--- config.mk ---
export PLATFORM = asap7
export DESIGN_NAME = fp_add_issuer
export DESIGN_NICKNAME = d
export VERILOG_FILES = /design/src/rtl/fp_add_issuer.sv
export SDC_FILE = /design/constraint.sdc
export NUM_CORES = 1
export LEC_CHECK = 0
export BUFFER_PORTS_ARGS = -buffer_cell BUFx2_ASAP7_75t_R
export CAP_MARGIN = 10
export CORE_MARGIN = 1
export CORE_UTILIZATION = 45
export CORNER = WC
export CTS_CLUSTER_DIAMETER = 8
export DETAILED_ROUTE_END_ITERATION = 8
export PLACE_DENSITY = 0.66
export SKIP_CTS_REPAIR_TIMING = 1
export SYNTH_ARGS = -nofsm -noshare
export SYNTH_HDL_FRONTEND = slang
export SYNTH_SLANG_ARGS = --single-unit
export TNS_END_PERCENT = 50
--- constraint.sdc ---
# times in ps, capacitances in fF
create_clock -name clk -period 430 [get_ports clk]
set_input_delay 43 -clock clk [delete_from_list [all_inputs] [get_ports clk]]
set_output_delay 43 -clock clk [all_outputs]
set_load 2 [all_outputs]
--- src/rtl/fp_add_issuer.sv ---
// fp_add_issuer
//   Request-side front end for a multi-cycle FP adder. Operand pairs arrive on a
//   valid/ready port and are queued in a small FIFO. One pair at a time is issued
//   to the adder as a single-cycle fpa_data_valid pulse with fpa_a/fpa_b held
//   stable. The adder's fixed latency is waited out, then fpa_sum/fpa_error are
//   captured and returned in request order on a valid/ready response port.
//
//   Handshake rule: a transfer happens on a rising clk edge where valid and ready
//   are both 1. A source holds valid and payload until that edge. The sink may
//   drive ready whenever it likes.
//
// Parameters
//   DEPTH    operand-pair FIFO entries (power of 2, >= 2)
//   RES_LAT  cycles from the fpa_data_valid cycle to the fpa_sum/fpa_error sample
//            cycle (>= 2)
//
// Ports
//   clk, rst                   clock, synchronous active-high reset
//   req_valid/req_ready        operand pair handshake, req_ready = !full
//   req_a/req_b                operand pair (IEEE-754 single)
//   rsp_valid/rsp_ready        result handshake
//   rsp_sum/rsp_error          captured adder result
//   fpa_a/fpa_b                adder operands
//   fpa_data_valid             adder start pulse
//   fpa_sum/fpa_error          adder result inputs
//   busy                       FSM not idle or FIFO not empty
//   err_count                  count of error responses handed over
//
// Build option
//   FPA_ISSUE_ERRCNT_EN : when defined, err_count counts rsp handshakes that carry
//   rsp_error=1, saturating at 16'hFFFF. When undefined, err_count is tied to 0.

module fp_add_issuer #(
  parameter int DEPTH   = 4,
  parameter int RES_LAT = 4
) (
  input  logic        clk,
  input  logic        rst,
  input  logic        req_valid,
  output logic        req_ready,
  input  logic [31:0] req_a,
  input  logic [31:0] req_b,
  output logic        rsp_valid,
  input  logic        rsp_ready,
  output logic [31:0] rsp_sum,
  output logic        rsp_error,
  output logic [31:0] fpa_a,
  output logic [31:0] fpa_b,
  output logic        fpa_data_valid,
  input  logic [31:0] fpa_sum,
  input  logic        fpa_error,
  output logic        busy,
  output logic [15:0] err_count
);

  localparam int AW = $clog2(DEPTH);
  localparam int CW = AW + 1;
  localparam int LW = $clog2(RES_LAT) + 1;

  typedef enum logic [2:0] {IDLE, ISSUE, WAIT, CAPTURE, HOLD} state_t;

  state_t        state, state_next;

  logic [31:0]   mem_a [DEPTH];
  logic [31:0]   mem_b [DEPTH];
  logic [AW-1:0] wr_ptr, rd_ptr;
  logic [CW-1:0] count;
  logic          full, empty, push, pop;
  logic [LW-1:0] wait_cnt;

  assign full      = (count == CW'(DEPTH));
  assign empty     = (count == '0);
  assign push      = req_valid && !full;
  assign pop       = (state == ISSUE);
  assign req_ready = !full;
  assign busy      = (state != IDLE) || !empty;

  // FIFO storage carries no reset; only the pointers and count define contents.
  always_ff @(posedge clk) begin
    if (push) begin
      mem_a[wr_ptr] <= req_a;
      mem_b[wr_ptr] <= req_b;
    end
  end

  always_ff @(posedge clk) begin
    if (rst) begin
      wr_ptr <= '0;
      rd_ptr <= '0;
      count  <= '0;
    end else begin
      if (push) wr_ptr <= wr_ptr + AW'(1);
      if (pop)  rd_ptr <= rd_ptr + AW'(1);
      case ({push, pop})
        2'b10:   count <= count + CW'(1);
        2'b01:   count <= count - CW'(1);
        default: count <= count;
      endcase
    end
  end

  always_ff @(posedge clk) begin
    if (rst) state <= IDLE;
    else     state <= state_next;
  end

  always_comb begin
    state_next = state;
    case (state)
      IDLE:    if (!empty) state_next = ISSUE;
      ISSUE:   state_next = WAIT;
      // wait_cnt is loaded with RES_LAT-1 in ISSUE; leaving WAIT when it reads 1
      // puts CAPTURE exactly RES_LAT cycles after the start pulse.
      WAIT:    if (wait_cnt <= LW'(1)) state_next = CAPTURE;
      CAPTURE: state_next = HOLD;
      HOLD:    if (rsp_ready) state_next = empty ? IDLE : ISSUE;
      default: state_next = IDLE;
    endcase
  end

  always_ff @(posedge clk) begin
    if (rst) begin
      fpa_a          <= '0;
      fpa_b          <= '0;
      fpa_data_valid <= 1'b0;
      wait_cnt       <= '0;
      rsp_valid      <= 1'b0;
      rsp_sum        <= '0;
      rsp_error      <= 1'b0;
    end else begin
      // Operands and the start pulse are registered on entry to ISSUE, so both
      // are valid together for the whole ISSUE cycle and the operands then stay
      // untouched until the next entry to ISSUE.
      fpa_data_valid <= (state_next == ISSUE);
      if (state_next == ISSUE) begin
        fpa_a <= mem_a[rd_ptr];
        fpa_b <= mem_b[rd_ptr];
      end
      case (state)
        ISSUE:   wait_cnt <= LW'(RES_LAT - 1);
        WAIT:    wait_cnt <= wait_cnt - LW'(1);
        CAPTURE: begin
          rsp_sum   <= fpa_sum;
          rsp_error <= fpa_error;
          rsp_valid <= 1'b1;
        end
        HOLD:    if (rsp_ready) rsp_valid <= 1'b0;
        default: ;
      endcase
    end
  end

`ifdef FPA_ISSUE_ERRCNT_EN
  logic [15:0] err_cnt_q;

  always_ff @(posedge clk) begin
    if (rst) begin
      err_cnt_q <= '0;
    end else if (rsp_valid && rsp_ready && rsp_error && (err_cnt_q != 16'hFFFF)) begin
      err_cnt_q <= err_cnt_q + 16'd1;
    end
  end

  assign err_count = err_cnt_q;
`else
  assign err_count = 16'h0;
`endif

endmodule

==> out/qor.csv, run 1 <==
metric;value;unit
run status;completed;
footprint of the multi-input gates;99.3;um^2
number of nets in the layout;2420;
number of sinks driven by the clock tree;368;
number of cells on the worst hold path;4;
max-slew headroom at the worst pin;0.589;
register area share after synthesis;0.436;
worst voltage drop across the vdd grid;0.00419;V
Final Cell Area;285;um^2
Register Area;107;um^2
Max Buffers Root-to-Sink;3;
Post-Syn Instances;1978;
last weighted congestion value of the routability-driven placer;0.543;
leakage power of the design;3640;nW
largest fanout on the critical path;10;
# placed instances;2164;
area share of fa/ha/maj cells after synthesis;0;
clk slew on worst S/H paths;25;ps
hold violation total from the final report;0;
cell area after synthesis;246;um^2
dominant combinational cell family by area after synthesis;compound AO/OA/AOI/OAI gates;
clock period minus final worst setup slack;422;ps
commonest cells in the netlist;DFFHQNx1, INVx1, AO21x1;
distinct cell type count of the synthesized netlist;30;
area share of xor/xnor cells in the synthesized design;0.00130;
average size of a mapped cell;0.124;um^2
routed length per instance;2.20;um
type of the worst setup path;reg -> out;
element type at the critical path end;output pin;
Primary FF master, synth;DFFHQNx1;
total count of max-transition violations in the final report;0;
area share of and/or/nand/nor cells after synthesis;0.163;
Final Setup Violations;0;
maximum frequency from static timing analysis;2370;MHz
number of remaining DRC errors;0;
number of vias in the routed layout;18190;
launch instance of the worst min-delay path;fpa_sum[5];
FFs w/ async S/R, synth;0;
worst min-delay path endpoint;rsp_sum[5];
worst min path class;in -> reg;
startpoint type of the worst setup path;register;
required time of the critical path;387;ps
period utilization;0.981;
H-tree depth;1;
area of the die;645;um^2
TritonCTS clock tree;done;
total negative slack;0;ps
number of inserted filler cells in the final layout;2712;
antenna diode count;0;
number of top-level design ports;218;
slew at the pin closest to its max-slew limit;131;ps
final HPWL from detailed placement;3.40;mm
Initial Util;0.455;
depth of the worst register-to-register path;6;
most frequent cell after synthesis;DFFHQNx1;
top cells by area in the synthesized netlist;DFFHQNx1, OA211x2, AO21x1;
unrepaired setup endpoints after global routing;true;
Port-buffer cells;201;
Synth top area share;0.436;
pin count of the biggest net entering global routing;49;
core utilization of the finished layout;0.526;
power density over the cells;12600;nW/um^2
Warnings, synthesis;1;
Total Wirelength;5.52;mm
via-per-instance ratio;7.24;
total track usage;0.0959;
clk_skew;17.4;ps
Cell Area, Placed;249;um^2
post-route insts no fill;2513;
fraction of final layout cells with drive strength greater than 1;0.376;
TritonCTS buffer count;28;
count of maximum capacitance violations;0;
core footprint;542;um^2
global route overflow;0;
Vert. Die Dim;25.4;um
Compound-Gate Fraction of Synth Area;0.238;
layout overhead on the synthesized area;15.8;%
starting DRC count in detailed routing;447;
post-synthesis cell type with the largest combined area;DFFHQNx1;
worst-case register-to-register setup slack;16;ps
total of flip-flops plus latches after synthesis;368;
Horiz. Die Dim;25.4;um
Initial DRT Pass Iterations;6;
number of global-route vias before repair;15226;
launching point of the worst reg2reg path;count[1];
endpoint arrival time on the critical path;379;ps
worst reg2reg path endpoint;mem_a[0][13];
remaining antenna violation count;0;
library cell used as clock root buffer;BUFx8;
placement row count;86;
latest clock arrival within the worst-skew pair;143;ps
first-pass GRT wire length;8.06;mm
-- logic make-up (layout without fill, tap and decap cells) --
family,count (synthesis),after routing
buffers and inverters,582,930
XOR/XNOR,2,2
other,1,16
AO/OA/AOI/OAI,567,567
AND/OR/NAND/NOR,458,458
flip-flops,368,368
-- where the power goes --
part           switching [W]  leakage (nW)  total [W]  internal [W]
registers           0.000146          1050    0.00151       0.00136
logic               0.000631          2340    0.00134      0.000704
clock network       0.000338           250   0.000740      0.000402
total                0.00111          3640    0.00358       0.00247
-- worst max-delay path, stage by stage, from the launching register on --
cell and delay [ps]:
DFFHQNx1 94, BUFx6f 42, AND4x1 52, INVx1 15, BUFx3 31
-- how the worst max path moves through the flow --
stage                        end  startpoint  slack, ps
CTS                         busy    state[0]        -15
floorplan           mem_a[1][25]    count[0]         22
finish                      busy    state[0]          8
global placement        fpa_a[5]    count[1]         26
global route                busy    count[0]         -3
detailed placement      fpa_a[4]    count[1]         28
-- cell type report --
type | instances | share of cell area
sequential | 368 | 0.377
multi-input combinational | 1027 | 0.348
timing repair buffer | 574 | 0.160
inverter | 304 | 0.0471
clock buffer | 35 | 0.0343
tap | 172 | 0.0176
clock inverter | 17 | 0.0140
tie | 16 | 0.00245
-- placed cells by master (no fill, tap or decap), drive strengths merged, types with 2 or more instances in the layout --
master	n
BUF	609
DFFHQN	368
INV	311
AO21	259
OA211	228
AND3	200
NAND2	168
OR3	69
AOI21	66
TIELO	16
CKINVDC	10
OA21	8
NOR2	6
OR2	4
AND4	4
AND2	4
AOI211	2
OAI21	2
-- registers in the layout, indices dropped and copies added (netlist names), 3 cells and up --
register	cells
fpa_b	32
count	3
wait_cnt	3
rsp_sum	32
state	3
mem_b	128
fpa_a	32
mem_a	128
-- through the flow --
step,total power (W),hold WS (ps),setup WS (ps)
3_3_place_gp,0.00277,88.1,26.4
5_1_grt,0.00371,-0.849,-2.92
6_report,0.00358,4.11,8.19
4_1_cts,0.00351,-66.9,-14.6
2_1_floorplan,0.00276,55.7,21.9
3_5_place_dp,0.00278,88.4,28.0
-- routing by layer --
metal  track usage  routed length, um  vias up
M5          0.0263                185        0
M3           0.194               2770     1042
M7               0                  0        -
M4          0.0230                492      195
M6               0                  0        0
M2           0.224               2080     9833
M1               -                  -     7120
Power figures use the tool's default switching activity.
==> run 2: changes to the inputs <==
BUFFER_PORTS_ARGS = -buffer_cell BUFx3_ASAP7_75t_R   (was -buffer_cell BUFx2_ASAP7_75t_R)
PLACE_DENSITY = 0.68   (was 0.66)
clock period = 380 ps   (was 430 ps; I/O delays follow)
==> run 2 against run 1 <==
Against the previous run:
- the run now ends with setup timing unresolved
- sequential cell count did not move
- wire length rose by 6.0%
- utilization is 2.8 points higher
- total power up 17%
- global-route usage hardly changed
- sequential power rose by 13%
- largest cell class unchanged
- largest power group unchanged
==> out/qor.csv, run 2 (same netlist as run 1, synthesis figures left out) <==
metric;value;unit;change
element type at the critical path end;register;;was output pin
required time of the critical path;500;ps;was 387 ps
TritonCTS buffer count;26;;was 28
endpoint arrival time on the critical path;538;ps;was 379 ps
core utilization of the finished layout;0.554;;was 0.526
layout overhead on the synthesized area;21.9;%;was 15.8%
period utilization;1.10;;
worst voltage drop across the vdd grid;0.00505;V;was 0.00419 V
first-pass GRT wire length;8.12;mm;was 8.06 mm
clk_skew;15.5;ps;was 17.4 ps
number of inserted filler cells in the final layout;2610;;was 2712
fraction of final layout cells with drive strength greater than 1;0.393;;was 0.376
pin count of the biggest net entering global routing;41;;was 49
latest clock arrival within the worst-skew pair;139;ps;was 143 ps
core footprint;542;um^2;unchanged
unrepaired setup endpoints after global routing;true;;unchanged
clock period minus final worst setup slack;418;ps;
clk slew on worst S/H paths;23;ps;was 25 ps
global route overflow;0;;unchanged
launching point of the worst reg2reg path;rd_ptr[1];;was count[1]
power density over the cells;13900;nW/um^2;was 12600 nW/um^2
maximum frequency from static timing analysis;2390;MHz;
slew at the pin closest to its max-slew limit;135;ps;was 131 ps
final worst-path setup slack;-38.0;ps;was 8.19 ps
total count of max-transition violations in the final report;0;;unchanged
remaining antenna violation count;0;;unchanged
depth of the worst register-to-register path;7;;was 6
Initial Util;0.455;;unchanged
Crit. Startpoint;rd_ptr[1];;was state[0]
library cell used as clock root buffer;BUFx8;;unchanged
antenna diode count;0;;unchanged
number of global-route vias before repair;15483;;was 15226
worst reg2reg path endpoint;fpa_b[25];;was mem_a[0][13]
largest fanout on the critical path;8;;was 10
max-slew headroom at the worst pin;0.577;;was 0.589
hold violation total from the final report;0;;unchanged
leakage power of the design;4170;nW;was 3640 nW
TritonCTS clock tree;done;;unchanged
starting DRC count in detailed routing;380;;was 447
# placed instances;2177;;was 2164
H-tree depth;1;;unchanged
leading cell types in the layout, fill and taps excluded;DFFHQNx1, BUFx2, INVx1, AO21x1, OA211x2;;was BUFx2, DFFHQNx1, INVx1, AO21x1, OA211x2
run status;complete, but fails checks;;was completed
type of the worst setup path;reg -> reg;;was reg -> out
post-route insts no fill;2570;;was 2513
final HPWL from detailed placement;3.48;mm;was 3.40 mm
Initial DRT Pass Iterations;4;;was 6
last weighted congestion value of the routability-driven placer;0.553;;was 0.543
via-per-instance ratio;7.35;;was 7.24
Total Wirelength;5.85;mm;was 5.52 mm
number of sinks driven by the clock tree;368;;unchanged
CP endpoint;fpa_b[25];;was busy
number of remaining DRC errors;0;;unchanged
number of vias in the routed layout;18884;;was 18190
placement row count;86;;unchanged
startpoint type of the worst setup path;register;;unchanged
failing checks;setup timing;;
worst-case register-to-register setup slack;-38;ps;was 16 ps
count of maximum capacitance violations;0;;unchanged
Port-buffer cells;201;;unchanged
Vert. Die Dim;25.4;um;unchanged
Top Registers;mem_a (128), mem_b (128);;unchanged
routed length per instance;2.28;um;was 2.20 um
area of the die;645;um^2;unchanged
total track usage;0.0961;;was 0.0959
Post-Place Worst Slack;-1.13;ps;was 28.0 ps
number of top-level design ports;218;;unchanged
Horiz. Die Dim;25.4;um;unchanged
Max Buffers Root-to-Sink;3;;unchanged
worst min path class;in -> reg;;unchanged
Final Setup Violations;85;;was 0
most common cell after layout, fill and taps aside;DFFHQNx1;;was BUFx2
number of nets in the layout;2479;;was 2420
==> run 2: power breakdown <==
group / leakage (nW) / internal (W) / switching (W) / total (W)
clock network: 248 / 0.000472 / 0.000356 / 0.000828
logic: 2870 / 0.000902 / 0.000745 / 0.00165
registers: 1050 / 0.00154 / 0.000166 / 0.00171
total: 4170 / 0.00291 / 0.00127 / 0.00418
==> run 2: cell type report <==
class,count,area [um^2],share of cell area
tie cells,16,0.700,0.00233
clock buffers,37,10.4,0.0346
flip-flops and latches,368,107,0.358
clock inverters,11,2.10,0.00699
repair buffers,635,61.7,0.206
well taps,172,5.02,0.0167
multi-input cells,1027,99.5,0.331
inverters,304,13.5,0.0450
==> run 2: routing by layer <==
layer	up-vias	wire length (um)	track usage
M1	7236	-	-
M2	10252	2170	0.226
M3	1187	2920	0.198
M4	209	585	0.0205
M5	0	180	0.0220
M6	0	0	0
M7	-	0	0
==> run 2: worst max-delay path, cell delays in order, from the launching register on <==
cell      delay (ps)
DFFHQNx3         113
BUFx6f            39
BUFx6f            26
BUFx12f           31
BUFx6f            33
OA211x2           48
OR3x1             50
OA211x2           55
==> run 2: worst min-delay path by stage <==
stage / endpoint / start / cells past startpoint
2_1_floorplan: mem_a[0][0] / req_a[0] / 1
3_3_place_gp: state[2] / rst / 2
3_5_place_dp: wait_cnt[2] / rst / 2
4_1_cts: wait_cnt[2] / rst / 2
5_1_grt: count[1] / req_valid / 5
6_report: count[1] / req_valid / 5
==> run 2: metrics by stage <==
stage          setup TNS, ps  hold WS [ps]  total power (W)  instance area [um^2]
5_1_grt                -2426       -0.0336          0.00432                   300
3_5_place_dp           -2.81          75.1          0.00317                   254
4_1_cts                 -402         -77.3          0.00398                   266
6_report               -1435          6.14          0.00418                   300
3_3_place_gp           -18.4          74.3          0.00316                   254
2_1_floorplan           -941          50.7          0.00314                   249
==> run 3: changes to the inputs <==
BUFFER_PORTS_ARGS = not set   (was -buffer_cell BUFx3_ASAP7_75t_R)
DONT_BUFFER_PORTS = 1   (was not set)
PLACE_DENSITY = not set   (was 0.68)
REMOVE_ABC_BUFFERS = 1   (was not set)
==> run 3 against run 2 <==
Against the previous run:
- the run still ends with setup timing unresolved
- wire length grew 2.1%
- sequential share of layout area up 0.86 points
- first-iteration DRC count fell by 7.9%
- total power is 0.85% lower
- via count down 3.4%
- die area stayed put
- combinational power about the same
- clock skew rose by 3.3 ps
- clock-buffer cell count decreased by 3
- cell area down 2.3%
- critical path depth down 1
- sequential cell count unchanged
- critical path type unchanged
==> out/qor.csv, run 3 (same netlist as run 1, synthesis figures left out) <==
metric;value;unit;change
run status;complete, but fails checks;;unchanged
failing checks;setup timing;;unchanged
leading cell types in the layout, fill and taps excluded;BUFx2, DFFHQNx1, INVx1, AO21x1, OA211x2;;was DFFHQNx1, BUFx2, INVx1, AO21x1, OA211x2
Port-buffer cells;0;;was 201
final HPWL from detailed placement;3.39;mm;was 3.48 mm
fraction of final layout cells with drive strength greater than 1;0.370;;was 0.393
worst voltage drop across the vdd grid;0.00431;V;was 0.00505 V
total negative slack;-2363;ps;was -1435 ps
slew at the pin closest to its max-slew limit;142;ps;was 135 ps
clock network power share;0.199;;was 0.198
area of the die;645;um^2;unchanged
Vert. Die Dim;25.4;um;unchanged
TritonCTS buffer count;27;;was 26
number of nets in the layout;2394;;was 2479
Total Wirelength;5.98;mm;was 5.85 mm
number of sinks driven by the clock tree;368;;unchanged
final worst-path setup slack;-29.4;ps;was -38.0 ps
Final Setup Violations;185;;was 85
launch instance of the worst min-delay path;rst;;was req_valid
depth of the worst register-to-register path;6;;was 7
maximum frequency from static timing analysis;2440;MHz;was 2390 MHz
worst min-delay path endpoint;wait_cnt[2];;was count[1]
GR M3 Demand/Resource;0.179;;was 0.198
Post-Place Worst Slack;-14.5;ps;was -1.13 ps
first-pass GRT wire length;7.92;mm;was 8.12 mm
hold violation total from the final report;0;;unchanged
layout overhead on the synthesized area;19.1;%;was 21.9%
launching point of the worst reg2reg path;rd_ptr[0];;was rd_ptr[1]
Net Switching;0.00128;W;was 0.00127 W
share of total power in combinational logic;0.390;;was 0.394
worst-case register-to-register setup slack;-29;ps;was -38 ps
M2 Use GR;0.229;;was 0.226
antenna diode count;0;;unchanged
Horiz. Die Dim;25.4;um;unchanged
clk slew on worst S/H paths;24;ps;was 23 ps
max-slew headroom at the worst pin;0.556;;was 0.577
latest clock arrival within the worst-skew pair;145;ps;was 139 ps
TritonCTS clock tree;done;;unchanged
Largest stage delay, worst path;130;ps;was 113 ps
slowest library cell on the worst path;DFFHQNx3;;unchanged
core footprint;542;um^2;unchanged
required time of the critical path;502;ps;was 500 ps
global route overflow;0;;unchanged
Max Buffers Root-to-Sink;3;;unchanged
startpoint type of the worst setup path;register;;unchanged
last weighted congestion value of the routability-driven placer;0.549;;was 0.553
Initial Util;0.455;;unchanged
Switching Share;0.309;;was 0.303
via-per-instance ratio;7.34;;was 7.35
total count of max-transition violations in the final report;0;;unchanged
H-tree depth;1;;unchanged
placement row count;86;;unchanged
GRT Max-Usage Layer;M2;;unchanged
post-route insts no fill;2485;;was 2570
internal power contribution;0.00286;W;was 0.00291 W
count of maximum capacitance violations;0;;unchanged
endpoint arrival time on the critical path;532;ps;was 538 ps
pin count of the biggest net entering global routing;43;;was 41
critical-path cell list;BUFx6f > BUFx6f > BUFx12f > OA211x2 > OR3x1 > OA211x2;;was BUFx6f > BUFx6f > BUFx12f > BUFx6f > OA211x2 > OR3x1 > OA211x2
total track usage;0.0953;;was 0.0961
sequential fraction of design power;0.411;;was 0.408
core utilization of the finished layout;0.541;;was 0.554
type of the worst setup path;reg -> reg;;unchanged
power density over the cells;14100;nW/um^2;was 13900 nW/um^2
remaining antenna violation count;0;;unchanged
most common cell after layout, fill and taps aside;BUFx2;;was DFFHQNx1
unrepaired setup endpoints after global routing;true;;unchanged
library cell used as clock root buffer;BUFx8;;unchanged
number of vias in the routed layout;18245;;was 18884
starting DRC count in detailed routing;350;;was 380
worst min path class;in -> reg;;unchanged
period utilization;1.08;;was 1.10
Initial DRT Pass Iterations;4;;unchanged
number of cells on the worst hold path;5;;unchanged
worst reg2reg path endpoint;fpa_b[7];;was fpa_b[25]
largest fanout on the critical path;8;;unchanged
clk_skew;18.8;ps;was 15.5 ps
routed length per instance;2.40;um;was 2.28 um
number of top-level design ports;218;;unchanged
number of inserted filler cells in the final layout;2598;;was 2610
leakage power of the design;3890;nW;was 4170 nW
Top Registers;mem_a (128), mem_b (128);;unchanged
# placed instances;1982;;was 2177
number of global-route vias before repair;14361;;was 15483
number of remaining DRC errors;0;;unchanged
clock period minus final worst setup slack;409;ps;was 418 ps
element type at the critical path end;register;;unchanged
GR M4 Demand/Resource;0.0336;;was 0.0205
==> run 3: cell type report <==
cell class | count | area [um^2] | share of cell area
Sequential cell | 368 | 107 | 0.366
Multi-Input combinational cell | 1027 | 99.5 | 0.339
Timing Repair Buffer | 549 | 53.7 | 0.183
Inverter | 304 | 13.7 | 0.0467
Clock buffer | 34 | 9.58 | 0.0327
Tap cell | 172 | 5.02 | 0.0171
Clock inverter | 15 | 3.59 | 0.0122
Tie cell | 16 | 0.700 | 0.00239
==> run 3: worst max-delay path by stage <==
| stage | to | cells after the start | from | slack [ps] |
|---|---|---|---|---|
| 3_5_place_dp | mem_b[2][22] | 5 | count[0] | -15 |
| 3_3_place_gp | fpa_b[27] | 5 | count[1] | -10 |
| 6_report | fpa_b[7] | 6 | rd_ptr[0] | -29 |
| 4_1_cts | busy | 4 | state[2] | -43 |
| 2_1_floorplan | wr_ptr[1] | 3 | wr_ptr[1] | -1947 |
| 5_1_grt | busy | 4 | state[2] | -35 |
==> run 3: critical path: cells and delay by family (launching register included) <==
kind	cells	cell delay (ps)
AO/OA/AOI/OAI	2	107
buffers and inverters	3	103
AND/OR/NAND/NOR	1	44
flip-flops	1	130
==> run 3: power groups by stage <==
stage                     logic, W  clock network [W]  registers [W]
after floorplan            0.00120                  0        0.00186
after global routing       0.00170           0.000861        0.00172
after global placement     0.00133                  0        0.00174
final                      0.00162           0.000825        0.00171
after CTS                  0.00135           0.000834        0.00171
after detailed placement   0.00134                  0        0.00174
==> run 3: metal layers <==
metal,wire length (um),part of all wire
M7,0,0
M6,0,0
M5,141,0.024
M4,654,0.11
M3,2830,0.47
M2,2350,0.39
==> run 3: through the flow <==
step / instance area (um^2) / hold WS (ps) / power, W
2_1_floorplan: 221 / 29.3 / 0.00306
3_3_place_gp: 237 / 31.1 / 0.00307
3_5_place_dp: 237 / 31.1 / 0.00308
4_1_cts: 250 / -123 / 0.00389
5_1_grt: 293 / 3.53 / 0.00428
6_report: 293 / 4.18 / 0.00415
